--- config.mk ---
export PLATFORM = asap7
export DESIGN_NAME = prime_buf
export DESIGN_NICKNAME = d
export VERILOG_FILES = /design/src/rtl/prime_buf_pkg.sv /design/src/rtl/sync_fifo.sv /design/src/rtl/prime_buf.sv
export SDC_FILE = /design/constraint.sdc
export NUM_CORES = 1
export LEC_CHECK = 0
export BUFFER_PORTS_ARGS = -buffer_cell BUFx3_ASAP7_75t_R
export CELL_PAD_IN_SITES_DETAIL_PLACEMENT = 1
export CELL_PAD_IN_SITES_GLOBAL_PLACEMENT = 1
export CORE_ASPECT_RATIO = 0.7
export CORE_MARGIN = 2
export CORE_UTILIZATION = 42
export CORNER = BC
export CTS_CLUSTER_SIZE = 14
export DETAILED_ROUTE_END_ITERATION = 7
export HOLD_SLACK_MARGIN = 10.0
export PLACE_DENSITY = 0.75
export SLEW_MARGIN = 10
export SYNTH_ARGS = -nofsm -noshare
export SYNTH_HDL_FRONTEND = slang
export SYNTH_SLANG_ARGS = --single-unit
--- constraint.sdc ---
# times in ps, capacitances in fF
create_clock -name clk -period 180 [get_ports clk]
set_input_delay 0 -clock clk [delete_from_list [all_inputs] [get_ports clk]]
set_output_delay 0 -clock clk [all_outputs]
set_load 1 [all_outputs]
--- src/rtl/prime_buf_pkg.sv ---
// Shared definitions for the prime generator and its output buffer: request FSM
// encodings and the prime width derived from WIDTH_LOG.
package prime_buf_pkg;

  typedef enum logic [1:0] {
    IDLE = 2'd0,
    REQ  = 2'd1,
    WAIT = 2'd2,
    HALT = 2'd3
  } state_t;

  function automatic int width_of(input int width_log);
    return 1 << width_log;
  endfunction

endpackage

--- src/rtl/sync_fifo.sv ---
// Show-ahead synchronous FIFO: a push is visible at head one cycle later; head/level are registered.
// Pop while empty is ignored; the writer must not push while full.
module sync_fifo #(
  parameter int WIDTH     = 16,
  parameter int DEPTH_LOG = 2
) (
  input  logic                 clk,
  input  logic                 rst_n,
  input  logic                 push,
  input  logic [WIDTH-1:0]     push_data,
  input  logic                 pop,
  output logic [WIDTH-1:0]     head,
  output logic [DEPTH_LOG:0]   level
);

  localparam int DEPTH = 1 << DEPTH_LOG;

  logic [WIDTH-1:0]     mem [DEPTH];
  logic [DEPTH_LOG-1:0] wr_ptr;
  logic [DEPTH_LOG-1:0] rd_ptr;
  logic                 do_pop;

  assign do_pop = pop && (level != '0);
  assign head   = mem[rd_ptr];

  always_ff @(posedge clk) begin
    if (push) begin
      mem[wr_ptr] <= push_data;
    end
  end

  always_ff @(posedge clk or negedge rst_n) begin
    if (!rst_n) begin
      wr_ptr <= '0;
      rd_ptr <= '0;
      level  <= '0;
    end else begin
      if (push) begin
        wr_ptr <= wr_ptr + 1'b1;
      end
      if (do_pop) begin
        rd_ptr <= rd_ptr + 1'b1;
      end
      // Simultaneous push and pop leave the occupancy unchanged.
      case ({push, do_pop})
        2'b10:   level <= level + 1'b1;
        2'b01:   level <= level - 1'b1;
        default: level <= level;
      endcase
    end
  end

endmodule

--- src/rtl/prime_buf.sv ---
// Requests primes one at a time from the generator and queues them for a valid/ready consumer.
// A request is only issued with a free FIFO slot; a generator error halts requests until reset.
module prime_buf
  import prime_buf_pkg::*;
#(
  parameter int WIDTH_LOG = 4,
  parameter int DEPTH_LOG = 2
) (
  input  logic                            clk,
  input  logic                            rst_n,
  output logic                            gen_go,
  input  logic                            gen_ready,
  input  logic                            gen_error,
  input  logic [width_of(WIDTH_LOG)-1:0]  gen_res,
  output logic                            out_valid,
  input  logic                            out_ready,
  output logic [width_of(WIDTH_LOG)-1:0]  out_data,
  output logic [DEPTH_LOG:0]              level,
  output logic                            exhausted
);

  localparam int WIDTH = width_of(WIDTH_LOG);
  localparam logic [DEPTH_LOG:0] FULL = (DEPTH_LOG + 1)'(1 << DEPTH_LOG);

  state_t state;
  state_t state_nxt;
  logic   push;
  logic   set_exhausted;

  always_comb begin
    state_nxt     = state;
    push          = 1'b0;
    set_exhausted = 1'b0;
    case (state)
      IDLE: begin
        // Reserving a slot before asking guarantees the later push always fits.
        if (!exhausted && (level < FULL) && gen_ready) begin
          state_nxt = REQ;
        end
      end
      REQ: begin
        state_nxt = WAIT;
      end
      WAIT: begin
        if (gen_ready) begin
          if (gen_error) begin
            set_exhausted = 1'b1;
            state_nxt     = HALT;
          end else begin
            push      = 1'b1;
            state_nxt = IDLE;
          end
        end
      end
      HALT: begin
        state_nxt = HALT;
      end
      default: begin
        state_nxt = IDLE;
      end
    endcase
  end

  always_ff @(posedge clk or negedge rst_n) begin
    if (!rst_n) begin
      state     <= IDLE;
      gen_go    <= 1'b0;
      exhausted <= 1'b0;
    end else begin
      state  <= state_nxt;
      gen_go <= (state_nxt == REQ);
      if (set_exhausted) begin
        exhausted <= 1'b1;
      end
    end
  end

  sync_fifo #(
    .WIDTH     (WIDTH),
    .DEPTH_LOG (DEPTH_LOG)
  ) u_fifo (
    .clk       (clk),
    .rst_n     (rst_n),
    .push      (push),
    .push_data (gen_res),
    .pop       (out_ready),
    .head      (out_data),
    .level     (level)
  );

  assign out_valid = (level != '0);

endmodule

[Word level (Yosys, flattened, before mapping)]
Memory sizes are Yosys's and may differ from the RTL's.
Cells that the tools add are included.
Cells by class
  $add $sub $neg: 4
  magnitude comparators: 1
  eq/ne operators: 6
  multiplexer cells: 13
  reduce and logical (&&, ||, !) cells: 7
Operator list (count)
  $mux W1: 8
  $pmux W2 S4: 1
  $eq A2 B1 Y1 const B: 3
  $eq A2 B2 Y1 const B: 3
  $mux W2: 3
  $pmux W3 S2: 1
  $add A2 B1 Y2 const B: 2
  $add A3 B1 Y3 const B: 1
  $logic_and A1 B1 Y1: 3
  $lt A3 B3 Y1 const B: 1
  $reduce_bool A3 Y1: 1
  $sub A3 B1 Y3 const B: 1
  $logic_not A2 Y1: 1
  $reduce_bool A2 Y1: 1
  $logic_not A1 Y1: 1
Word-level totals
  flip-flop bits (word level): 11
  bits in writable memories: 64
  bits of input ports: 21
  output and inout bits: 22
  logic and storage cells: 38
  memories: 1
Memories
  u_fifo.mem: words 4, width 16, rd ports 1, clocked after memory_dff 0, write ports 1, line sync_fifo.sv:18  | logic [WIDTH-1:0] mem [DEPTH];

[Logic depth before layout (Yosys ltp)]
Gate-level depths: netlist (run 1).
  word-level depth: 6
  gate-level depth with buffers: 6
  depth with buffers taken out: 4

[Modules after synthesis]
A second synthesis (run 1) with hierarchy kept.
Second synthesis, totals
  cell total of the unflattened synthesis: 392
  area total of the unflattened synthesis: 50.155 um^2
By module, submodules not included
  sync_fifo: instances 1, cells an instance 370, area each 47.181 um^2, seq. area each 21.316 um^2
  prime_buf: instances 1, cells an instance 22, area each 2.974 um^2, seq. area each 1.516 um^2

[Worst setup path after synthesis (run 1)]
Ideal clock, no wire load.
  path type: register to register
  from: register state[1]
  to: memory u_fifo.mem[2][1]
  library setup time: 15.1 ps
  arrival: 169.0 ps
  data required time: 164.9 ps
  slack: -4.0 ps
  stages on the path, launching flop included: 7
  buffers on the path: 2
  period minus slack after synthesis: 184.0 ps
  cells stage by stage: DFFASRHQNx1 OR2x2 OR5x1 BUFx2 BUFx3 NAND2x1 OA21x2
Between the ends
  word-level cells in the longest chain between the ends: 4
RTL lines
  from (decl): line prime_buf.sv:25  | state_t state;
  from (signal assigned): line prime_buf.sv:70  | state <= state_nxt;
  $eq A2 B2 Y1: line prime_buf.sv:34  | case (state)
  $mux W1: line prime_buf.sv:34
  $mux W1: line sync_fifo.sv:27  | if (push) begin
  $mux W1 (implied by the code): line sync_fifo.sv:28  | mem[wr_ptr] <= push_data;
  to (decl): line sync_fifo.sv:18
No other way between the ends.

[Worst setup path in the final report (run 1)]
  from: register u_fifo.rd_ptr[0]
  to: output out_data[10]
Between the ends
  word-level cells in the longest chain between the ends: 1
RTL lines
  from (decl): line sync_fifo.sv:20  | logic [DEPTH_LOG-1:0] rd_ptr;
  from (signal assigned): line sync_fifo.sv:42  | rd_ptr <= rd_ptr + 1'b1;
  $mem_v2 Z4 W16
  to (decl): line prime_buf.sv:17  | output logic [width_of(WIDTH_LOG)-1:0] out_data,
No other way between the ends.

==> impl_metrics.csv, run 1 <==
group,metric,value,unit
cells_and_area,drive_above_1_share,0.4283,
floorplan,core_area,116.4,um2
clock_network,cts_buffer_depth,2,
worst_setup_path,critPathTopFamily,"buffers and inverters",
grt,grt_overflow_total,0,
power,finalPower,3.712,mW
power,p_per_area,55040,nW/um2
sta,rsz0062_at_grt,"true",
floorplan,dieWidth,17.14,um
worst_setup_path,worstReg2RegStart,"u_fifo.wr_ptr[0]$_DFFE_PN0P_",
placement,pre_cts_ws,4.753,ps
cells_and_area,fin_nets,588,
synth,synth_ff_type,"DFFHQNx1",
worst_setup_path,r2r_end,"u_fifo.mem[3][7]$_DFFE_PP_",
floorplan,dieArea,226.3,um2
sta,hold_ws,11.82,ps
worst_setup_path,ff2ff_path_depth,6,
clock_network,cts_num_sinks,75,
floorplan,start_util,0.4363,
placement,gp_congestion,0.5335,
route,avgRoutedWirePerCell,1.986,um
sta,min_period,197.2,ps
cells_and_area,final_cells,638,
clock_network,clk-insertion-delay-late,46,ps
placement,dpl.hpwl,786.3,um
route,firstDrtPassIters,3,
synth,synth_warnings,1,
route,top_layer,"M5",
sta,fmax,5071,MHz
worst_setup_path,slowest_stage,"DFFASRHQNx1",
route,routed-wl-m4,102,um
status,failed_checks,"negative setup slack",
placement,post_dp_cell_area,57.56,um2
sta,setup_ws,-17.20,ps
clock_network,numCtsBuffers,9,
worst_setup_path,crit_arrival,197,ps
route,drt_wl_total,1267,um
synth,ys_types,24,
route,via_count,4069,
worst_setup_path,reg2reg_slack,-3,ps
worst_setup_path,worstSetupEndpoint,"out_data[10]",
sta,relSlewSlack,0.8593,
cells_and_area,insertedDiodeCount,0,
hold_path,hold_depth,5,
route,ant_nets,0,
worst_setup_path,crit_path_cell_trace,"BUFx6f -> BUFx12f -> NAND2x1 -> OA211x2 -> AO21x1 -> BUFx3",
sta,worst_pin_slew,45.03,ps
synth,yosysSeqAreaShare,0.4495,
worst_setup_path,crit_buf_inv,3,
grt,grt_max_degree,22,
synth,ys_async_sr_fraction,0.1467,
worst_setup_path,cp.depth,6,
run,drv_cap,0,
worst_setup_path,crit_fanout,13,
sta,hold_viol_final,0,
cells_and_area,areaGrowthSynthToFinish,32.75,%
worst_setup_path,critPathLaunch,"u_fifo.rd_ptr[0]$_DFFE_PN0P_",
floorplan,die_y,13.20,um
route,drt_iter0_drc,114,
status,status,"finished with violations",
grt,grt_pass1_wl,2005,um
route,drcViolationCount,0,
clock_network,cts.root.buffer_cell,"BUFx4",
floorplan,num_rows,33,
placement,io_buffer_count,42,
worst_setup_path,max_stage_delay,44,ps
worst_setup_path,required,180,ps
cells_and_area,finalInstanceArea,67.43,um2
clock_network,tritoncts,"done",
synth,synth.cell_area,50.80,um2
route,wl_m3,611,um
route,m2_length,523,um
grt,track_usage,0.06703,
floorplan,io_pins,43,
hold_path,hp-class,"in2reg",
synth,avgSynthCellArea,0.1242,um2
worst_setup_path,cp-end-kind,"output port",
worst_setup_path,critical_path_class,"reg2out",
synth,synth_seq_cells,75,
power,ir_drop,0.01043,V
sta,post-route-period-util,1.096,
placement,dp.cells,528,
route,vias_per_cell,6.378,
grt,grt_pass1_vias,4061,
synth,synthCells,409,
worst_setup_path,critPathLaunchType,"flip-flop",
power,p_leak,41.29,nW
sta,setup_viol,18,
clock_network,cts.clk_slew.worst_paths,17,ps
clock_network,cts_max_level,3,
sta,finClkSkew,2.380,ps
sta,finalMaxSlewViolations,0,
-- synth_stat cells, types with 2 or more instances --
master	number	area share
AND5x1	2	0.0046
DFFHQNx1	64	0.37
INVx1	60	0.052
AND4x1	4	0.0080
AND2x2	3	0.0052
AO21x1	68	0.12
XNOR2x2	4	0.013
OA211x2	18	0.041
OR2x2	3	0.0052
NAND2x1	53	0.091
NOR2x1	18	0.031
BUFx2	20	0.029
BUFx3	5	0.0086
DFFASRHQNx1	11	0.082
AND3x1	32	0.055
OR5x1	3	0.0069
OA21x2	34	0.068
-- what timing repair did --
item | in CTS | in global routing
pin swaps | 0 | 1
setup endpoints to repair | 16 | 17
resized for setup | 5 | 3
setup buffers | 2 | 3
hold endpoints to repair | 86 | 0
cloned | 0 | 2
hold buffers | 87 | 0
-- where the power goes --
group | internal [mW] | leakage [nW] | switching [mW] | total [mW]
sequential | 1.13 | 10.9 | 0.190 | 1.32
clock | 0.334 | 2.04 | 0.224 | 0.558
combinational | 1.06 | 28.3 | 0.776 | 1.84
total | 2.52 | 41.3 | 1.19 | 3.71
-- worst register-to-register path, stage by stage, from the launching register on --
cell and delay, ps:
DFFASRHQNx1 44, BUFx3 18, OR5x1 47, BUFx6f 23
NAND2x1 15, OA21x2 17, BUFx2 13
-- stage by stage --
stage	setup TNS, ps	util
floorplan	-1.028	-
global placement	0	0.4944
detailed placement	0	0.4944
CTS	-223.7	0.5744
global route	-349.1	0.5791
finish	-223.8	0.5791
-- routing by layer --
metal  vias up  GRT usage
M5           0    0.01594
M2        2218     0.1483
M1        1647          -
M3         172     0.1368
M7           -          0
M4          32    0.02368
M6           0          0
-- cell families (layout without fill, tap and decap cells) --
| logic type | after synthesis | count (layout) | synth area share |
|---|---|---|---|
| XOR/XNOR | 4 | 4 | 0.01263 |
| AND/OR/NAND/NOR | 122 | 122 | 0.2161 |
| AO/OA/AOI/OAI | 121 | 121 | 0.2290 |
| other | 1 | 11 | 0.0008611 |
| flip-flops | 75 | 75 | 0.4495 |
| buffers and inverters | 86 | 239 | 0.09185 |
-- state kept, by name, summed over array words and instances, names as in the netlist --
register / count
exhausted: 1
u_fifo.level: 3
state: 2
u_fifo.rd_ptr: 2
u_fifo.wr_ptr: 2
gen_go: 1
u_fifo.mem: 64
-- cell usage in the layout (no fill, tap or decap), drive strengths merged, types with 2 or more instances in the layout --
master and count:
OA21 34, INV 61, TIEHI 11, AND2 3, BUF 178, DFFHQN 64
DFFASRHQN 11, NOR2 18, AND4 4, XNOR2 4, OR5 3, AND3 32
AND5 2, OA211 18, OR3 2, OR2 3, AO21 68, NAND2 53
-- cell type report --
class,instances,area (um2)
Fill cell,873,49.00
Multi-Input combinational cell,247,23.37
Sequential cell,75,22.83
Timing Repair Buffer,163,13.84
Inverter,60,2.639
Clock buffer,15,2.274
Tap cell,66,1.925
Tie cell,11,0.4811
Clock inverter,1,0.07290
-- how the worst min path moves through the flow --
stage,startpoint,endpoint
after floorplan,rst_n,exhausted$_DFFE_PN0P_
after global placement,rst_n,u_fifo.wr_ptr[0]$_DFFE_PN0P_
after detailed placement,rst_n,u_fifo.wr_ptr[0]$_DFFE_PN0P_
after CTS,out_ready,u_fifo.rd_ptr[1]$_DFFE_PN0P_
after global routing,out_ready,u_fifo.rd_ptr[1]$_DFFE_PN0P_
final,out_ready,u_fifo.rd_ptr[1]$_DFFE_PN0P_
No activity file was read; power rests on OpenSTA's default activity.
==> run 2, diff against run 1 <==
--- a/config.mk
+++ b/config.mk
@@ -5,7 +5,7 @@
 export SDC_FILE = /design/constraint.sdc
 export NUM_CORES = 1
 export LEC_CHECK = 0
-export BUFFER_PORTS_ARGS = -buffer_cell BUFx3_ASAP7_75t_R
+export BUFFER_PORTS_ARGS = -buffer_cell BUFx2_ASAP7_75t_R
 export CELL_PAD_IN_SITES_DETAIL_PLACEMENT = 1
 export CELL_PAD_IN_SITES_GLOBAL_PLACEMENT = 1
 export CORE_ASPECT_RATIO = 0.7
==> run 2 against run 1 <==
Compared with the run above:
- power is 1.6% higher
- the flow still finishes with violations (negative setup slack)
- final area grew 0.65%
- sequential power about the same
- register-to-register slack worse by 2 ps
- die area stayed put
- critical path type unchanged
==> impl_metrics.csv, run 2 (synthesis results as in run 1) <==
group,metric,value,unit
sta,hold_viol_final,0,
power,finalPower,3.773,mW
cells_and_area,largestRegisters,"u_fifo.mem: 64 flops, u_fifo.level: 3 flops",
sta,fmax,4881,MHz
floorplan,core_area,116.4,um2
sta,min_period,204.9,ps
worst_setup_path,critPathLaunchType,"flip-flop",
floorplan,start_util,0.4363,
hold_path,hp-start,"out_ready",
placement,io_buffer_count,42,
placement,gp_congestion,0.5297,
route,avgRoutedWirePerCell,2.230,um
worst_setup_path,r2r_end,"u_fifo.mem[3][2]$_DFFE_PP_",
grt,grt_pass1_vias,4147,
cells_and_area,layout_common_cells,"116 x BUFx2, 68 x AO21x1, 64 x DFFHQNx1",
sta,setup_viol,27,
grt,grt_pass1_wl,2203,um
worst_setup_path,required,180,ps
worst_setup_path,critical_path_class,"reg2out",
floorplan,dieWidth,17.14,um
hold_path,holdPathEnd,"u_fifo.rd_ptr[0]$_DFFE_PN0P_",
cells_and_area,areaGrowthSynthToFinish,33.61,%
route,ant_nets,0,
cells_and_area,insertedDiodeCount,0,
cells_and_area,fillers,888,
sta,worst_pin_slew,46.82,ps
cells_and_area,drive_above_1_share,0.4286,
route,drcViolationCount,0,
floorplan,dieArea,226.3,um2
route,routed-wl-m4,129,um
route,vias_per_cell,6.730,
worst_setup_path,ff2ff_path_depth,5,
cells_and_area,seq_area,22.83,um2
hold_path,hold_depth,5,
sta,rsz0062_at_grt,"true",
clock_network,cts_buffer_depth,2,
power,ir_drop,0.01036,V
route,m2_length,572,um
clock_network,numCtsBuffers,9,
run,drv_cap,0,
cells_and_area,fin_util,0.5829,
floorplan,io_pins,43,
floorplan,die_y,13.20,um
worst_setup_path,critPathLaunch,"u_fifo.rd_ptr[0]$_DFFE_PN0P_",
power,p_per_area,55590,nW/um2
cells_and_area,final_common_cell,"BUFx2",
cells_and_area,largest_reg_flops,64,
placement,pre_cts_ws,6.895,ps
clock_network,tritoncts,"done",
grt,grt_overflow_total,0,
clock_network,clk-insertion-delay-late,48,ps
route,firstDrtPassIters,4,
worst_setup_path,crit_fanout,5,
clock_network,cts.clk_slew.worst_paths,19,ps
route,via_count,4307,
cells_and_area,regMostFlops,"u_fifo.mem",
sta,post-route-period-util,1.138,
sta,finalMaxSlewViolations,0,
sta,finClkSkew,3.118,ps
route,drt_wl_total,1427,um
status,status,"finished with violations",
worst_setup_path,cp-end-kind,"output port",
floorplan,num_rows,33,
hold_path,hp-class,"in2reg",
cells_and_area,fin_nets,590,
clock_network,cts.root.buffer_cell,"BUFx4",
route,wl_m3,686,um
worst_setup_path,crit_arrival,205,ps
worst_setup_path,worstReg2RegStart,"u_fifo.wr_ptr[1]$_DFFE_PN0P_",
sta,hold_ws,13.06,ps
placement,dpl.hpwl,762.8,um
worst_setup_path,reg2reg_slack,-5,ps
status,failed_checks,"negative setup slack",
sta,relSlewSlack,0.8537,
cells_and_area,multiInputGateArea,23.31,um2
grt,grt_max_degree,21,
sta,setup_ws,-24.89,ps
grt,track_usage,0.07601,
route,drt_iter0_drc,108,
power,p_leak,41.79,nW
clock_network,cts_num_sinks,75,
clock_network,cts_max_level,3,
## run 2: how the worst max path moves through the flow
stage | cells past startpoint | to
floorplan | 6 | u_fifo.mem[3][12]$_DFFE_PP_
global route | 7 | out_data[12]
finish | 7 | out_data[14]
global placement | 5 | u_fifo.mem[2][7]$_DFFE_PP_
detailed placement | 5 | u_fifo.mem[2][5]$_DFFE_PP_
CTS | 7 | out_data[8]
## run 2: routing by layer
metal | up-vias | GRT usage | share of wire
M2 | 2395 | 0.1725 | 0.40
M6 | 0 | 0 | 0
M3 | 225 | 0.1523 | 0.48
M7 | - | 0 | 0
M1 | 1651 | - | -
M4 | 36 | 0.02504 | 0.090
M5 | 0 | 0.01860 | 0.027
## run 2: area by class of cell
cell class              instances  area share
flip-flops and latches         75      0.3364
repair buffers                165      0.2159
tie cells                      11    0.007089
clock inverters                 2    0.002363
inverters                      60     0.03888
clock buffers                  14     0.02750
well taps                      66     0.02836
multi-input cells             247      0.3435
## run 2: worst max-delay path: stages (launching register included)
cell and delay, ps:
DFFASRHQNx1 44, BUFx6f 17, BUFx12f 14, BUFx16f 17, NAND2x1 6, OA211x2 26
AO21x1 16, BUFx3 13
## run 2: where the power goes
group	internal [mW]	switching (mW)	total (mW)	leakage [nW]
Clock	0.269	0.232	0.501	1.68
Sequential	1.13	0.193	1.32	10.9
Combinational	1.13	0.818	1.95	29.2
## run 2: metrics by stage
step	std cells	cell area [um2]	TNS (ps)
floorplan	419	51.41	-1.028
global placement	523	56.63	0
detailed placement	523	56.63	0
CTS	635	67.52	-301.8
global route	640	67.87	-464.3
finish	640	67.87	-352.4
## run 2: what timing repair did
action | CTS | global route
endpoints found under the setup margin | 16 | 19
gates cloned | 7 | 2
hold endpoints to repair | 86 | 0
hold buffers | 85 | 0
resized for setup | 21 | 3
pin swaps | 0 | 3
setup buffers | 4 | 4
==> run 3, diff against run 2 <==
--- a/config.mk
+++ b/config.mk
@@ -20,3 +20,4 @@
 export SYNTH_ARGS = -nofsm -noshare
 export SYNTH_HDL_FRONTEND = slang
 export SYNTH_SLANG_ARGS = --single-unit
+export TNS_END_PERCENT = 20
==> run 3 against run 2 <==
Compared with the run above:
- the run still ends with negative setup slack unresolved
- global-route usage is 0.72 points lower
- non-clock buffer count up 1
- power fell by 3.2%
- die area did not move
- fmax up 6.2%
- cell count is 0.16% higher
- sequential cell count unchanged
- combinational power is 6% lower
- routed wire length down 10%
- largest cell class unchanged
- highest routed layer unchanged
==> impl_metrics.csv, run 3 (synthesis results as in run 1) <==
group,metric,value,unit
worst_setup_path,critPathLaunch,"u_fifo.rd_ptr[0]$_DFFE_PN0P_",
cells_and_area,drive_above_1_share,0.4296,
clock_network,clk-insertion-delay-late,47,ps
power,pwr-share-comb,0.503,
grt,grt_pass1_wl,2036,um
worst_setup_path,crit_fanout,8,
route,wl_m3,598,um
placement,post_dp_cell_area,56.34,um2
sta,setup_viol,17,
sta,hold_viol_final,0,
grt,grt_pass1_vias,4105,
power,p_switching,1.201,mW
sta,fmax,5181,MHz
worst_setup_path,crit_arrival,193,ps
power,ir_drop,0.01008,V
clock_network,cts_num_sinks,75,
route,via_count,4163,
floorplan,io_pins,43,
worst_setup_path,critPathTopFamily,"buffers and inverters",
sta,relSlewSlack,0.8522,
hold_path,hp-class,"in2reg",
worst_setup_path,crit_buf_inv,3,
status,failed_checks,"negative setup slack",
route,vias_per_cell,6.495,
worst_setup_path,cp-end-kind,"output port",
worst_setup_path,critical_path_class,"reg2out",
power,finalPower,3.654,mW
cells_and_area,areaGrowthSynthToFinish,31.54,%
cells_and_area,finalInstanceArea,66.82,um2
floorplan,start_util,0.4363,
power,seq_power_share,0.361,
placement,dpl.hpwl,741.8,um
cells_and_area,insertedDiodeCount,0,
placement,gp_congestion,0.5787,
cells_and_area,layout_common_cells,"126 x BUFx2, 68 x AO21x1, 64 x DFFHQNx1",
worst_setup_path,worstReg2RegStart,"state[1]$_DFF_PN0_",
route,firstDrtPassIters,3,
power,p_sw_frac,0.3288,
cells_and_area,fillers,872,
clock_network,cts_max_level,3,
status,status,"finished with violations",
cells_and_area,largestRegisters,"u_fifo.mem: 64 flops, u_fifo.level: 3 flops",
grt,grt_overflow_total,0,
route,m2_length,535,um
cells_and_area,fin_nets,591,
floorplan,num_rows,33,
clock_network,cts_buffer_depth,2,
sta,finalMaxSlewViolations,0,
worst_setup_path,required,180,ps
route,avgRoutedWirePerCell,2.002,um
sta,worst_pin_slew,47.29,ps
sta,hold_ws,12.02,ps
route,drt_iter0_drc,64,
power,clockPowerShare,0.135,
sta,post-route-period-util,1.072,
sta,min_period,193.0,ps
worst_setup_path,slowest_stage,"DFFASRHQNx1",
worst_setup_path,cp.depth,6,
cells_and_area,final_common_cell,"BUFx2",
route,drcViolationCount,0,
power,intPower,2.452,mW
power,p_leak,40.23,nW
cells_and_area,regMostFlops,"u_fifo.mem",
sta,rsz0062_at_grt,"true",
hold_path,hp-start,"out_ready",
clock_network,cts.root.buffer_cell,"BUFx4",
worst_setup_path,ff2ff_path_depth,6,
power,p_per_area,54680,nW/um2
grt,track_usage,0.06882,
placement,io_buffer_count,42,
worst_setup_path,r2r_end,"u_fifo.mem[2][12]$_DFFE_PP_",
route,ant_nets,0,
placement,pre_cts_ws,11.51,ps
worst_setup_path,crit_path_cell_trace,"BUFx6f -> BUFx12f -> NAND2x1 -> OA211x2 -> AO21x1 -> BUFx3",
run,drv_cap,0,
worst_setup_path,max_stage_delay,44,ps
worst_setup_path,reg2reg_slack,-0.2,ps
grt,grt_max_degree,20,
clock_network,numCtsBuffers,9,
sta,finClkSkew,2.659,ps
route,drt_wl_total,1283,um
floorplan,dieArea,226.3,um2
floorplan,core_area,116.4,um2
cells_and_area,largest_reg_flops,64,
sta,setup_ws,-13.01,ps
sta,final.setup.tns,-190.0,ps
worst_setup_path,worstSetupEndpoint,"out_data[2]",
worst_setup_path,critPathLaunchType,"flip-flop",
floorplan,dieWidth,17.14,um
clock_network,cts.clk_slew.worst_paths,18,ps
route,routed-wl-m4,115,um
floorplan,die_y,13.20,um
clock_network,tritoncts,"done",
## run 3: routing by layer
layer / vias to the layer above / GRT usage / share of wire
M1: 1653 / - / -
M2: 2275 / 0.1556 / 0.42
M3: 196 / 0.1365 / 0.47
M4: 39 / 0.02385 / 0.090
M5: 0 / 0.01824 / 0.026
M6: 0 / 0 / 0
M7: - / 0 / 0
## run 3: how the worst min path moves through the flow
stage,endpoint,slack (ps),cells past startpoint
after floorplan,exhausted$_DFFE_PN0P_,-17,0
after global placement,exhausted$_DFFE_PN0P_,4,1
after detailed placement,exhausted$_DFFE_PN0P_,4,1
after CTS,u_fifo.rd_ptr[0]$_DFFE_PN0P_,10,5
after global routing,u_fifo.rd_ptr[0]$_DFFE_PN0P_,10,5
final,u_fifo.rd_ptr[0]$_DFFE_PN0P_,12,5
## run 3: stage by stage
stage,std cells,utilization
2_1_floorplan,419,-
3_3_place_gp,521,0.4838
3_5_place_dp,521,0.4838
4_1_cts,641,0.5739
5_1_grt,641,0.5739
6_report,641,0.5739
## run 3: area by class of cell
type / instances / area, um2 / share of cell area
Clock buffer: 14 / 1.866 / 0.02793
Timing Repair Buffer: 166 / 13.60 / 0.2036
Inverter: 60 / 2.639 / 0.03949
Tap cell: 66 / 1.925 / 0.02880
Clock inverter: 2 / 0.1604 / 0.002400
Multi-Input combinational cell: 247 / 23.31 / 0.3489
Sequential cell: 75 / 22.83 / 0.3417
Tie cell: 11 / 0.4811 / 0.007201
## run 3: power by group through the flow
| stage | Sequential [mW] | Combinational (mW) | Clock [mW] |
|---|---|---|---|
| 6_report | 1.32 | 1.84 | 0.495 |
| 5_1_grt | 1.33 | 1.93 | 0.520 |
| 4_1_cts | 1.32 | 1.84 | 0.500 |
| 3_5_place_dp | 1.34 | 1.56 | 0 |
| 3_3_place_gp | 1.34 | 1.54 | 0 |
| 2_1_floorplan | 1.33 | 1.24 | 0 |
## run 3: what timing repair did
item | 4_1_cts | 5_1_grt
hold buffers | 98 | 0
setup endpoints to repair | 16 | 30
pin swaps | 2 | 2
resized for setup | 28 | 0
setup buffers | 1 | 0
hold endpoints to repair | 86 | 0
gates cloned | 5 | 0
## run 3: worst register-to-register path, stage by stage (launching register included)
cell and delay (ps):
DFFASRHQNx1 45, OR2x2 21, OR5x1 41, BUFx6f 23, NAND2x1 15, OA21x2 16, BUFx2 12
